<file path="src/rtl/alu_pkg.sv">
// Shared ALU definitions.
// Used by the ALU, the ALU command driver and the round-control sequencer.
//   alu_op_t    : 2-bit ALU op code; all four encodings are legal.
//   drv_state_t : command-driver FSM states.
package alu_pkg;

  typedef enum logic [1:0] {
    ALU_AND = 2'b00,
    ALU_OR  = 2'b01,
    ALU_XOR = 2'b10,
    ALU_ADD = 2'b11
  } alu_op_t;

  typedef enum logic [1:0] {
    ACCEPT = 2'd0,
    EXEC   = 2'd1,
    RESP   = 2'd2
  } drv_state_t;

endpackage

</file>
<file path="src/rtl/alu_cmd_driver.sv">
// Initiator side of the combinational ALU port.
// Accepts (op, operand, last) commands over valid/ready and drives one ALU
// operation per command. The ALU result is chained back into an accumulator
// that feeds operand_a. After the last command of a chain, the final value,
// zero flag and op/zero-hit counts are returned over a valid/ready response.
//
// Ports:
//   clk, rst_n        clock (rising edge), asynchronous active-low reset
//   cmd_valid/ready   command handshake; cmd_op, cmd_operand, cmd_last payload
//   operand_a/b, alu_op   to the external ALU
//   result, zero      from the external ALU (combinational)
//   rsp_valid/ready   response handshake
//   rsp_result, rsp_zero, rsp_op_count, rsp_zero_count   response payload
//
// Every output is a flop or a decode of the state register.
module alu_cmd_driver
  import alu_pkg::*;
#(
  parameter int WIDTH   = 4,
  parameter int COUNT_W = 4
) (
  input  logic               clk,
  input  logic               rst_n,
  input  logic               cmd_valid,
  output logic               cmd_ready,
  input  logic [1:0]         cmd_op,
  input  logic [WIDTH-1:0]   cmd_operand,
  input  logic               cmd_last,
  output logic [WIDTH-1:0]   operand_a,
  output logic [WIDTH-1:0]   operand_b,
  output logic [1:0]         alu_op,
  input  logic [WIDTH-1:0]   result,
  input  logic               zero,
  output logic               rsp_valid,
  input  logic               rsp_ready,
  output logic [WIDTH-1:0]   rsp_result,
  output logic               rsp_zero,
  output logic [COUNT_W-1:0] rsp_op_count,
  output logic [COUNT_W-1:0] rsp_zero_count
);

  localparam logic [COUNT_W-1:0] CNT_MAX = '1;

  drv_state_t         state_q, state_d;
  logic [WIDTH-1:0]   acc_q, acc_d;
  logic [WIDTH-1:0]   operand_b_q, operand_b_d;
  alu_op_t            alu_op_q, alu_op_d;
  logic               zero_q, zero_d;
  logic               last_q, last_d;
  logic [COUNT_W-1:0] op_count_q, op_count_d;
  logic [COUNT_W-1:0] zero_count_q, zero_count_d;

  always_comb begin
    state_d      = state_q;
    acc_d        = acc_q;
    operand_b_d  = operand_b_q;
    alu_op_d     = alu_op_q;
    zero_d       = zero_q;
    last_d       = last_q;
    op_count_d   = op_count_q;
    zero_count_d = zero_count_q;
    case (state_q)
      ACCEPT: begin
        if (cmd_valid) begin
          alu_op_d    = alu_op_t'(cmd_op);
          operand_b_d = cmd_operand;
          last_d      = cmd_last;
          state_d     = EXEC;
        end
      end
      EXEC: begin
        acc_d  = result;
        zero_d = zero;
        if (op_count_q != CNT_MAX) begin
          op_count_d = op_count_q + 1'b1;
        end
        if (zero && (zero_count_q != CNT_MAX)) begin
          zero_count_d = zero_count_q + 1'b1;
        end
        state_d = last_q ? RESP : ACCEPT;
      end
      RESP: begin
        if (rsp_ready) begin
          acc_d        = '0;
          zero_d       = 1'b0;
          op_count_d   = '0;
          zero_count_d = '0;
          state_d      = ACCEPT;
        end
      end
      default: state_d = ACCEPT;
    endcase
  end

  always_ff @(posedge clk or negedge rst_n) begin
    if (!rst_n) begin
      state_q     <= ACCEPT;
      acc_q       <= '0;
      operand_b_q <= '0;
      alu_op_q    <= ALU_AND;
      zero_q      <= 1'b0;
      last_q      <= 1'b0;
    end else begin
      state_q     <= state_d;
      acc_q       <= acc_d;
      operand_b_q <= operand_b_d;
      alu_op_q    <= alu_op_d;
      zero_q      <= zero_d;
      last_q      <= last_d;
    end
  end

  always_ff @(posedge clk or negedge rst_n) begin
    if (!rst_n) op_count_q <= '0;
    else        op_count_q <= op_count_d;
  end

  always_ff @(posedge clk or negedge rst_n) begin
    if (!rst_n) zero_count_q <= '0;
    else        zero_count_q <= zero_count_d;
  end

  // The accumulator only changes in EXEC and on response hand-off, so it can
  // feed both the ALU and the response payload directly.
  assign cmd_ready      = (state_q == ACCEPT);
  assign rsp_valid      = (state_q == RESP);
  assign operand_a      = acc_q;
  assign operand_b      = operand_b_q;
  assign alu_op         = alu_op_q;
  assign rsp_result     = acc_q;
  assign rsp_zero       = zero_q;
  assign rsp_op_count   = op_count_q;
  assign rsp_zero_count = zero_count_q;

endmodule
</file>
<file path="config.mk">
export PLATFORM = asap7
export DESIGN_NAME = alu_cmd_driver
export DESIGN_NICKNAME = d
export VERILOG_FILES = /design/src/rtl/alu_pkg.sv /design/src/rtl/alu_cmd_driver.sv
export SDC_FILE = /design/constraint.sdc
export NUM_CORES = 1
export LEC_CHECK = 0
export ABC_AREA = 1
export CORE_ASPECT_RATIO = 1.75
export CORE_MARGIN = 1.5
export CORE_UTILIZATION = 43
export CORNER = TC
export CTS_CLUSTER_DIAMETER = 50
export DETAILED_ROUTE_END_ITERATION = 10
export DONT_BUFFER_PORTS = 1
export PLACE_DENSITY = 0.61
export SLEW_MARGIN = 0
export SYNTH_ARGS = -nofsm -noshare
export SYNTH_HDL_FRONTEND = slang
export SYNTH_SLANG_ARGS = --single-unit
</file>
<file path="constraint.sdc">
# times in ps, capacitances in fF
create_clock -name clk -period 540 [get_ports clk]
set_clock_uncertainty 5 [all_clocks]
set_input_delay 54 -clock clk [delete_from_list [all_inputs] [get_ports clk]]
set_output_delay 54 -clock clk [all_outputs]
set_load 5 [all_outputs]
</file>
==> impl_metrics.csv, run 1 <==
group,metric,value,unit
synth,yosys_warnings,1,
die,io_pins,41,
timing,maxSlewHeadroom,60.53,%
critical_path,crit_chain,"NAND2x1, INVx2",
timing,slew_viol_final,0,
finish,antenna_cells,0,
clocking,clkLatencyLatePin,47,ps
synth,synth_top_area_share,44.86,%
synth,synth-simple-area-share,22.59,%
clocking,clk_pin_slew_worst_paths,37,ps
finish,final_net_count,178,
drt,vias,1186,
synth,synth_compound_area_share,21.65,%
critical_path,crit_path_end_kind,"primary output",
clocking,h-tree-depth,1,
drt,wl_m2,123,um
clocking,tritoncts,"done",
drt,wl_m4,35,um
critical_path,slowest_delay,89,ps
drt,vias_per_cell,5.318,
finish,n_fill_cell,223,
finish,fin_area,21.99,sq um
finish,drive_gt1_share,20.50,%
synth,yosysUniqueCellTypes,24,
outcome,status,"completed",
critical_path,arrival,233,ps
die,die_y,11.70,um
drt,drt_first_pass_iters,2,
grt,track_usage,4.863,%
clocking,clockRootBuffer,"BUFx2",
drt,m3WireLength,176,um
flow_run,max_cap_violations,0,
die,die_x,7.970,um
critical_path,crit_required,481,ps
clocking,clockBufferDepth,2,
synth,synthXorXnorAreaFrac,0,%
clocking,postCtsSetupRepairBufs,0,
drt,drt_iter0_drc,26,
drt,ant_nets,0,
timing,worst_pin_slew,126.3,ps
die,die_area,93.23,sq um
grt,overflow,0,
die,start_util,45.20,%
timing,finalCriticalPeriod,291.8,ps
finish,syn_to_final_growth,18.27,%
timing,max_clock_freq,3427,MHz
critical_path,path_delay_family,"flip-flops",
timing,rsz0062_at_grt,"no",
clocking,cts_hold_buffers,14,
timing,timing.hold.ws,4.454,ps
synth,synthCells,131,
placement,dp_hpwl,280,um
synth,yosysSeqAreaShare,44.86,%
power,p_per_area,13040,mW/mm^2
drt,drcViolationCount,0,
synth,synthFlopType,"DFFASRHQNx1",
synth,synthArstFlopShare,100.0,%
placement,gp_congestion,0.5439,
grt,grt_pass1_wl,583,um
synth,netlist_area,18.59,sq um
synth,ys_seq_elements,22,
placement,port_buffers,0,
synth,synthTopCellsByCount,"DFFASRHQNx1 (22), INVx1 (20), OAI21x1 (16)",
critical_path,path_buf_inv,1,
timing,hold_violations,0,
synth,synthAdderAreaFrac,0,%
synth,synth_area_leaders,"DFFASRHQNx1 (45%), OAI21x1 (10%), NOR2x1 (6.6%)",
grt,grt_start_max_net_pins,23,
critical_path,startpoint_type,"flop",
timing,finalCritPeriodShare,54.04,%
synth,synth_comb_area_leader,"simple AND/OR/NAND/NOR gates",
synth,avgSynthCellArea,0.1419,sq um
timing,setup-tns-final,0,ps
clocking,ctsResizeCount,0,
drt,routedWlPerCell,1.578,um
clocking,cts.sinks,22,
finish,multiInputGateArea,8.223,sq um
critical_path,crit_fanout,6,
drt,routed_wl,352,um
die,core_area,41.13,sq um
hold_path,min_path_type,"in -> reg",
critical_path,critical_path_class,"reg -> out",
critical_path,cp_slowest_cell,"DFFASRHQNx1",
synth,post-synth-top-count-cell,"DFFASRHQNx1",
timing,setup_viol,0,
placement,post_dp_cell_area,20.57,sq um
die,placementRows,31,
synth,synth_area_leader_cell,"DFFASRHQNx1",
grt,grt_pass1_vias,1184,
power,p_leak,0.01203,uW
finish,seq_area,8.340,sq um
power,vdd_ir_drop_max,0.003726,V
clocking,cts_buffers,3,
[stage by stage]
step	cells	utilization, %	power [uW]	worst slack, ps
after floorplan	152	-	257.4	292.4
after global placement	205	50.02	260.3	280.4
after detailed placement	205	50.02	261.2	280.4
after CTS	223	53.46	289.6	245.7
after global routing	223	53.46	298.9	237.9
final	223	53.46	286.7	248.2
[sequential cells by signal (all words and copies together), names as in the netlist]
register	count
operand_a	4
operand_b	4
rsp_op_count	4
rsp_zero_count	4
alu_op	2
state_q	2
last_q	1
rsp_zero	1
[layout by cell type, fill, tap and decap left out, types with 5 or more instances in the layout]
master / n
NAND2x1: 8
DFFASRHQNx1: 22
AO21x1: 8
BUFx2: 17
INVx1: 20
AO22x2: 5
AOI21x1: 5
TIEHIx1: 22
NAND3x1: 7
NOR2x1: 14
OAI21x1: 16
[per-layer routing]
layer  vias to the layer above  GRT usage, %  share of wire [%]
M6                           0             0                  0
M7                           -             0                  0
M5                           0         1.614                4.8
M3                          60         9.928                 50
M1                         449             -                  -
M2                         651         9.715                 35
M4                          26         2.493                9.9
[where the power goes]
part	internal [uW]	switching, uW
Sequential	76.4	20.5
Clock	12.0	14.5
Combinational	45.1	118
[worst paths after layout]
check	slack, ps	startpoint	endpoint	depth (start not counted)
max	248	state_q[0]	rsp_valid	2
min	4	rsp_ready	state_q[1]	2
max reg2reg	279	state_q[0]	rsp_zero_count[1]	4
min reg2reg	52	last_q	state_q[1]	1
max in group asynchronous	495	rst_n	rsp_op_count[2]	1
min in group asynchronous	6	rst_n	rsp_zero_count[3]	1
[kinds of logic (layout without fill, tap and decap cells)]
logic type	after synthesis	count (layout)
compound gates	35	35
buf+inv	33	42
other cells	1	22
flops	22	22
simple gates	40	40
[area by class of cell]
cell class	count	share of cell area, %
inverters	24	5.637
tie cells	22	4.377
well taps	62	8.223
flip-flops and latches	22	37.93
multi-input cells	75	37.40
clock buffers	4	1.790
repair buffers	14	4.642
[worst register-to-register path, stage delays in order, from the launching register on]
cell and delay, ps:
DFFASRHQNx1 89, NAND2x1 54, INVx2 40, OR3x1 42, OAI21x1 13
No activity file was read; power rests on OpenSTA's default activity.
==> run 2: changes to the inputs <==
--- a/config.mk
+++ b/config.mk
@@ -5,7 +5,7 @@
 export SDC_FILE = /design/constraint.sdc
 export NUM_CORES = 1
 export LEC_CHECK = 0
-export ABC_AREA = 1
+export ABC_AREA = 0
 export CORE_ASPECT_RATIO = 1.75
 export CORE_MARGIN = 1.5
 export CORE_UTILIZATION = 43
==> constraint.sdc (replaced) <==
# times in ps, capacitances in fF
create_clock -name clk -period 280 [get_ports clk]
set_clock_uncertainty 5 [all_clocks]
set_input_delay 28 -clock clk [delete_from_list [all_inputs] [get_ports clk]]
set_output_delay 28 -clock clk [all_outputs]
set_load 5 [all_outputs]
==> impl_metrics.csv, run 2 <==
group,metric,value,unit
synth,post-synth-top-count-cell,"DFFASRHQNx1",
synth,yosys_warnings,1,
power,power.share.switching,47.87,%
synth,synthXorXnorAreaFrac,0,%
clocking,clk_pin_slew_worst_paths,37,ps
clocking,clockBufferDepth,2,
flow_run,max_cap_violations,0,
clocking,cts_buffers,3,
synth,synth_area_leader_cell,"DFFASRHQNx1",
finish,antenna_cells,0,
timing,setup-tns-final,0,ps
synth,synth_comb_area_leader,"compound AO/OA/AOI/OAI gates",
power,p_per_area,24700,mW/mm^2
timing,finalCritPeriodShare,90.57,%
synth,synthTopCellsByCount,"DFFASRHQNx1 (22), INVx1 (19), AO21x1 (11)",
synth,synth_compound_area_share,19.32,%
critical_path,crit_chain,"BUFx3, AND3x1, BUFx3, NOR2x1, AO21x1, BUFx2",
finish,final_util,56.05,%
die,die_x,7.697,um
critical_path,critical_path_class,"reg -> reg",
placement,placed_cells,189,
clocking,cts.sinks,22,
finish,syn_to_final_growth,26.95,%
grt,overflow,0,
drt,routed_wl,338,um
critical_path,crit_required,322,ps
die,die_y,11.22,um
synth,synthFlopType,"DFFASRHQNx1",
synth,synthCells,112,
grt,grt_start_max_net_pins,23,
die,core_area,37.62,sq um
finish,drive_gt1_share,32.52,%
outcome,status,"completed",
grt,grt_pass1_wl,531,um
finish,final_cell_mix,"BUFx2 (33), DFFASRHQNx1 (22), TIEHIx1 (22)",
synth,avgSynthCellArea,0.1483,sq um
placement,dp_hpwl,250.9,um
power,clkPwrFrac,9.7,%
die,start_util,44.15,%
power,seq_power_share,34.8,%
placement,gp_congestion,0.5247,
synth,ys_seq_elements,22,
finish,final_net_count,180,
drt,ant_nets,0,
critical_path,arrival,296,ps
synth,synth_area_leaders,"DFFASRHQNx1 (50%), AO21x1 (5.8%), NOR2x1 (5.3%)",
hold_path,min_path_type,"in -> reg",
power,switchingPower,249.3,uW
critical_path,crit_fanout,15,
grt,track_usage,4.851,%
finish,layout_commonest_cell,"BUFx2",
power,vdd_ir_drop_max,0.006093,V
critical_path,crit_path_end_kind,"flop",
timing,maxSlewHeadroom,67.30,%
timing,worst_pin_slew,104.6,ps
critical_path,cp_slowest_cell,"DFFASRHQNx1",
drt,vias_per_cell,5.179,
grt,grt_pass1_vias,1170,
synth,netlist_area,16.61,sq um
timing,timing.hold.ws,4.229,ps
die,io_pins,41,
synth,yosysUniqueCellTypes,25,
timing,rsz0062_at_grt,"no",
placement,port_buffers,0,
clocking,clockRootBuffer,"BUFx2",
drt,drt_iter0_drc,47,
synth,synthArstFlopShare,100.0,%
synth,synth_top_area_share,50.22,%
critical_path,slowest_delay,90,ps
power,pwr-share-comb,55.5,%
drt,routedWlPerCell,1.516,um
drt,vias,1155,
power,p_leak,0.01234,uW
timing,setup_viol,0,
critical_path,critPathMostFrequentCell,"BUFx3",
timing,hold_violations,0,
clocking,ctsResizeCount,0,
synth,synth-simple-area-share,15.98,%
synth,synthAdderAreaFrac,0,%
finish,stdcell_count,223,
clocking,tritoncts,"done",
die,placementRows,30,
drt,drt_first_pass_iters,2,
timing,max_clock_freq,3943,MHz
clocking,h-tree-depth,1,
critical_path,startpoint_type,"flop",
timing,finalCriticalPeriod,253.6,ps
timing,slew_viol_final,0,
power,intPower,271.5,uW
drt,drcViolationCount,0,
clocking,clkLatencyLatePin,47,ps
die,die_area,86.36,sq um
synth,yosysSeqAreaShare,50.22,%
-- run 2: cells by family (layout without fill, tap and decap cells) --
logic type	count (synthesis)	after routing
AO/OA/AOI/OAI	29	29
buffers and inverters	32	62
flip-flops	22	22
other	1	22
AND/OR/NAND/NOR	28	28
-- run 2: final timing paths --
check / from / endpoint / slack [ps] / cells after the start
worst max-delay path: state_q[0] / operand_b[1] / 26 / 6
worst min-delay path: zero / rsp_zero_count[3] / 4 / 3
worst max register to register: state_q[0] / operand_b[1] / 26 / 6
worst min register to register: last_q / state_q[1] / 51 / 1
max in group asynchronous: rst_n / rsp_zero_count[2] / 228 / 3
min in group asynchronous: rst_n / rsp_op_count[0] / 15 / 3
-- run 2: critical path: cells and delay by family (launching register included) --
kind / cells / cell delay (ps)
compound gates: 1 / 24
buf+inv: 3 / 89
flops: 1 / 90
simple gates: 2 / 43
-- run 2: timing repair --
| action | in CTS | in global routing |
|---|---|---|
| endpoints found under the hold margin | 43 | 0 |
| hold buffers | 30 | 0 |
| setup buffers | 0 | 0 |
| setup endpoints to repair | 0 | 0 |
-- run 2: metrics by stage --
step | setup WS, ps | total power (uW) | cell area [sq um]
floorplan | 62.73 | 436.6 | 17.53
global placement | 50.20 | 438.8 | 18.50
detailed placement | 48.47 | 441.1 | 18.50
CTS | 27.92 | 524.5 | 21.08
global route | 20.19 | 540.4 | 21.08
finish | 26.41 | 520.8 | 21.08
-- run 2: final cells by class --
class	count	area (sq um)
multi-input cells	57	5.861
tie cells	22	0.9623
well taps	60	1.750
inverters	22	1.064
fillers	203	16.53
clock buffers	4	0.3937
flip-flops and latches	22	8.340
repair buffers	36	2.712
-- run 2: layer usage --
metal  up-vias  wire length (um)  GRT usage (%)
M4          28                26          1.777
M3          58               187          11.11
M5           0                18          2.019
M1         445                 -              -
M6           0                 0              0
M7           -                 0              0
M2         624               106          8.388
-- run 2: power by group through the flow --
stage	registers [uW]	clock network, uW	logic, uW
3_3_place_gp	184	0	255
3_5_place_dp	185	0	256
4_1_cts	181	52.1	291
2_1_floorplan	179	0	258
5_1_grt	184	55.4	301
6_report	181	50.6	289
==> run 3: changes to the inputs <==
--- a/config.mk
+++ b/config.mk
@@ -6,14 +6,16 @@
 export NUM_CORES = 1
 export LEC_CHECK = 0
 export ABC_AREA = 0
+export ABC_CLOCK_PERIOD_IN_PS = 280
+export BUFFER_PORTS_ARGS = -buffer_cell BUFx2_ASAP7_75t_R
 export CORE_ASPECT_RATIO = 1.75
 export CORE_MARGIN = 1.5
 export CORE_UTILIZATION = 43
 export CORNER = TC
 export CTS_CLUSTER_DIAMETER = 50
 export DETAILED_ROUTE_END_ITERATION = 10
-export DONT_BUFFER_PORTS = 1
-export PLACE_DENSITY = 0.61
+export HOLD_SLACK_MARGIN = 8.0
+export PLACE_DENSITY = 0.71
 export SLEW_MARGIN = 0
 export SYNTH_ARGS = -nofsm -noshare
 export SYNTH_HDL_FRONTEND = slang
==> impl_metrics.csv, run 3 (synthesis gave the netlist of run 2 again) <==
group,metric,value,unit
die,die_area,86.36,sq um
die,die_x,7.697,um
drt,drt_first_pass_iters,2,
timing,finalCritPeriodShare,91.93,%
timing,setup_ws,22.60,ps
clocking,h-tree-depth,1,
die,core_area,37.62,sq um
drt,drcViolationCount,0,
finish,drive_gt1_share,43.01,%
hold_path,min_path_type,"in -> reg",
critical_path,arrival,224,ps
critical_path,crit_path_end_kind,"primary output",
hold_path,whs_path_depth,4,
finish,syn_to_final_growth,39.94,%
timing,setup-tns-final,0,ps
clocking,ctsResizeCount,0,
finish,final_net_count,210,
timing,setup_viol,0,
finish,layout_commonest_cell,"BUFx2",
clocking,postCtsSetupRepairBufs,0,
clocking,clkLatencyLatePin,48,ps
grt,track_usage,5.267,%
die,die_y,11.22,um
flow_run,max_cap_violations,0,
timing,worst_pin_slew,93.23,ps
timing,max_clock_freq,3885,MHz
finish,final_cell_mix,"BUFx2 (65), DFFASRHQNx1 (22), TIEHIx1 (22)",
timing,rsz0062_at_grt,"no",
outcome,status,"completed",
clocking,clk_pin_slew_worst_paths,38,ps
drt,ant_nets,0,
placement,dp_hpwl,293.5,um
placement,placed_cells,227,
critical_path,path_buf_inv,2,
placement,pre_cts_ws,37.62,ps
drt,vias_per_cell,5.111,
drt,routed_wl,365,um
timing,slew_viol_final,0,
clocking,cts.sinks,22,
drt,wl_m2,126,um
hold_path,hold_start,"rsp_ready",
clocking,clockRootBuffer,"BUFx2",
critical_path,crit_required,247,ps
drt,wl_m4,38,um
critical_path,startpoint_type,"flop",
critical_path,crit_fanout,10,
grt,grt_start_max_net_pins,23,
drt,m3WireLength,192,um
grt,overflow,0,
critical_path,regToRegEndpoint,"rsp_zero_count[2]",
hold_path,min_to,"state_q[1]",
drt,drt_iter0_drc,28,
critical_path,r2r_cells,4,
timing,hold_violations,0,
drt,vias,1293,
drt,routedWlPerCell,1.443,um
clocking,clockBufferDepth,2,
die,placementRows,30,
clocking,tritoncts,"done",
timing,maxSlewHeadroom,70.87,%
finish,fin_area,23.24,sq um
power,power,542.2,uW
placement,post_dp_cell_area,21.24,sq um
placement,port_buffers,40,
timing,finalCriticalPeriod,257.4,ps
die,start_util,44.15,%
clocking,cts_buffers,3,
grt,grt_pass1_wl,587,um
power,p_leak,0.01440,uW
critical_path,slowest_delay,100,ps
finish,stdcell_count,253,
finish,antenna_cells,0,
critical_path,ff2ff_setup_slack,35,ps
placement,gp_congestion,0.5478,
critical_path,regToRegStartpoint,"state_q[0]",
critical_path,crit_chain,"INVx1, AND2x2, BUFx2",
die,io_pins,41,
critical_path,cp_slowest_cell,"DFFASRHQNx1",
critical_path,path_delay_family,"flip-flops",
grt,grt_pass1_vias,1296,
power,p_per_area,23330,mW/mm^2
critical_path,critical_path_class,"reg -> out",
power,vdd_ir_drop_max,0.007078,V
## run 3: cell count changes in the layout (fill, tap and decap cells not counted), sizes merged
cell | before | now
BUF | 40 | 70
## run 3: how the worst max path moves through the flow
stage               slack, ps                end             from  cells past startpoint
finish                     23          rsp_valid       state_q[1]                      3
global route               14          rsp_valid       state_q[1]                      3
CTS                        22          rsp_valid       state_q[1]                      3
detailed placement         38  rsp_zero_count[2]       state_q[0]                      4
global placement           42  rsp_zero_count[2]       state_q[0]                      4
floorplan                  63    rsp_op_count[0]  rsp_op_count[0]                      4
## run 3: tightest hold or removal path: stages
cell and delay (ps):
BUFx2 13, BUFx2 19, OR3x1 17, OAI21x1 7
## run 3: timing repair
item | 4_1_cts | 5_1_grt
setup endpoints to repair | 0 | 0
hold endpoints to repair | 36 | 0
hold buffers | 22 | 0
## run 3: layout make-up
| type | instances | area (sq um) |
|---|---|---|
| tap | 60 | 1.750 |
| tie | 22 | 0.9623 |
| fill | 206 | 14.38 |
| inverter | 22 | 1.064 |
| multi-input combinational | 57 | 5.861 |
| timing repair buffer | 66 | 4.870 |
| sequential | 22 | 8.340 |
| clock buffer | 4 | 0.3937 |
## run 3: where the power goes
group / switching [uW] / leakage [uW] / internal (uW) / total (uW)
combinational: 187 / 0.0103 / 116 / 303
sequential: 40.9 / 0.00368 / 147 / 188
clock: 27.7 / 0.000443 / 23.1 / 50.8
## run 3: stage by stage
| step | hold slack [ps] | util [%] |
|---|---|---|
| after floorplan | 1.837 | - |
| after global placement | 40.47 | 56.47 |
| after detailed placement | 40.83 | 56.47 |
| after CTS | 10.06 | 61.78 |
| after global routing | 8.103 | 61.78 |
| final | 10.76 | 61.78 |
## run 3: routing by layer
metal | global-route usage, % | vias up | part of all wire, %
M7 | 0 | - | 0
M4 | 2.450 | 11 | 10
M6 | 0 | 0 | 0
M1 | - | 505 | -
M3 | 11.82 | 77 | 53
M5 | 1.490 | 0 | 1.9
M2 | 9.569 | 700 | 35
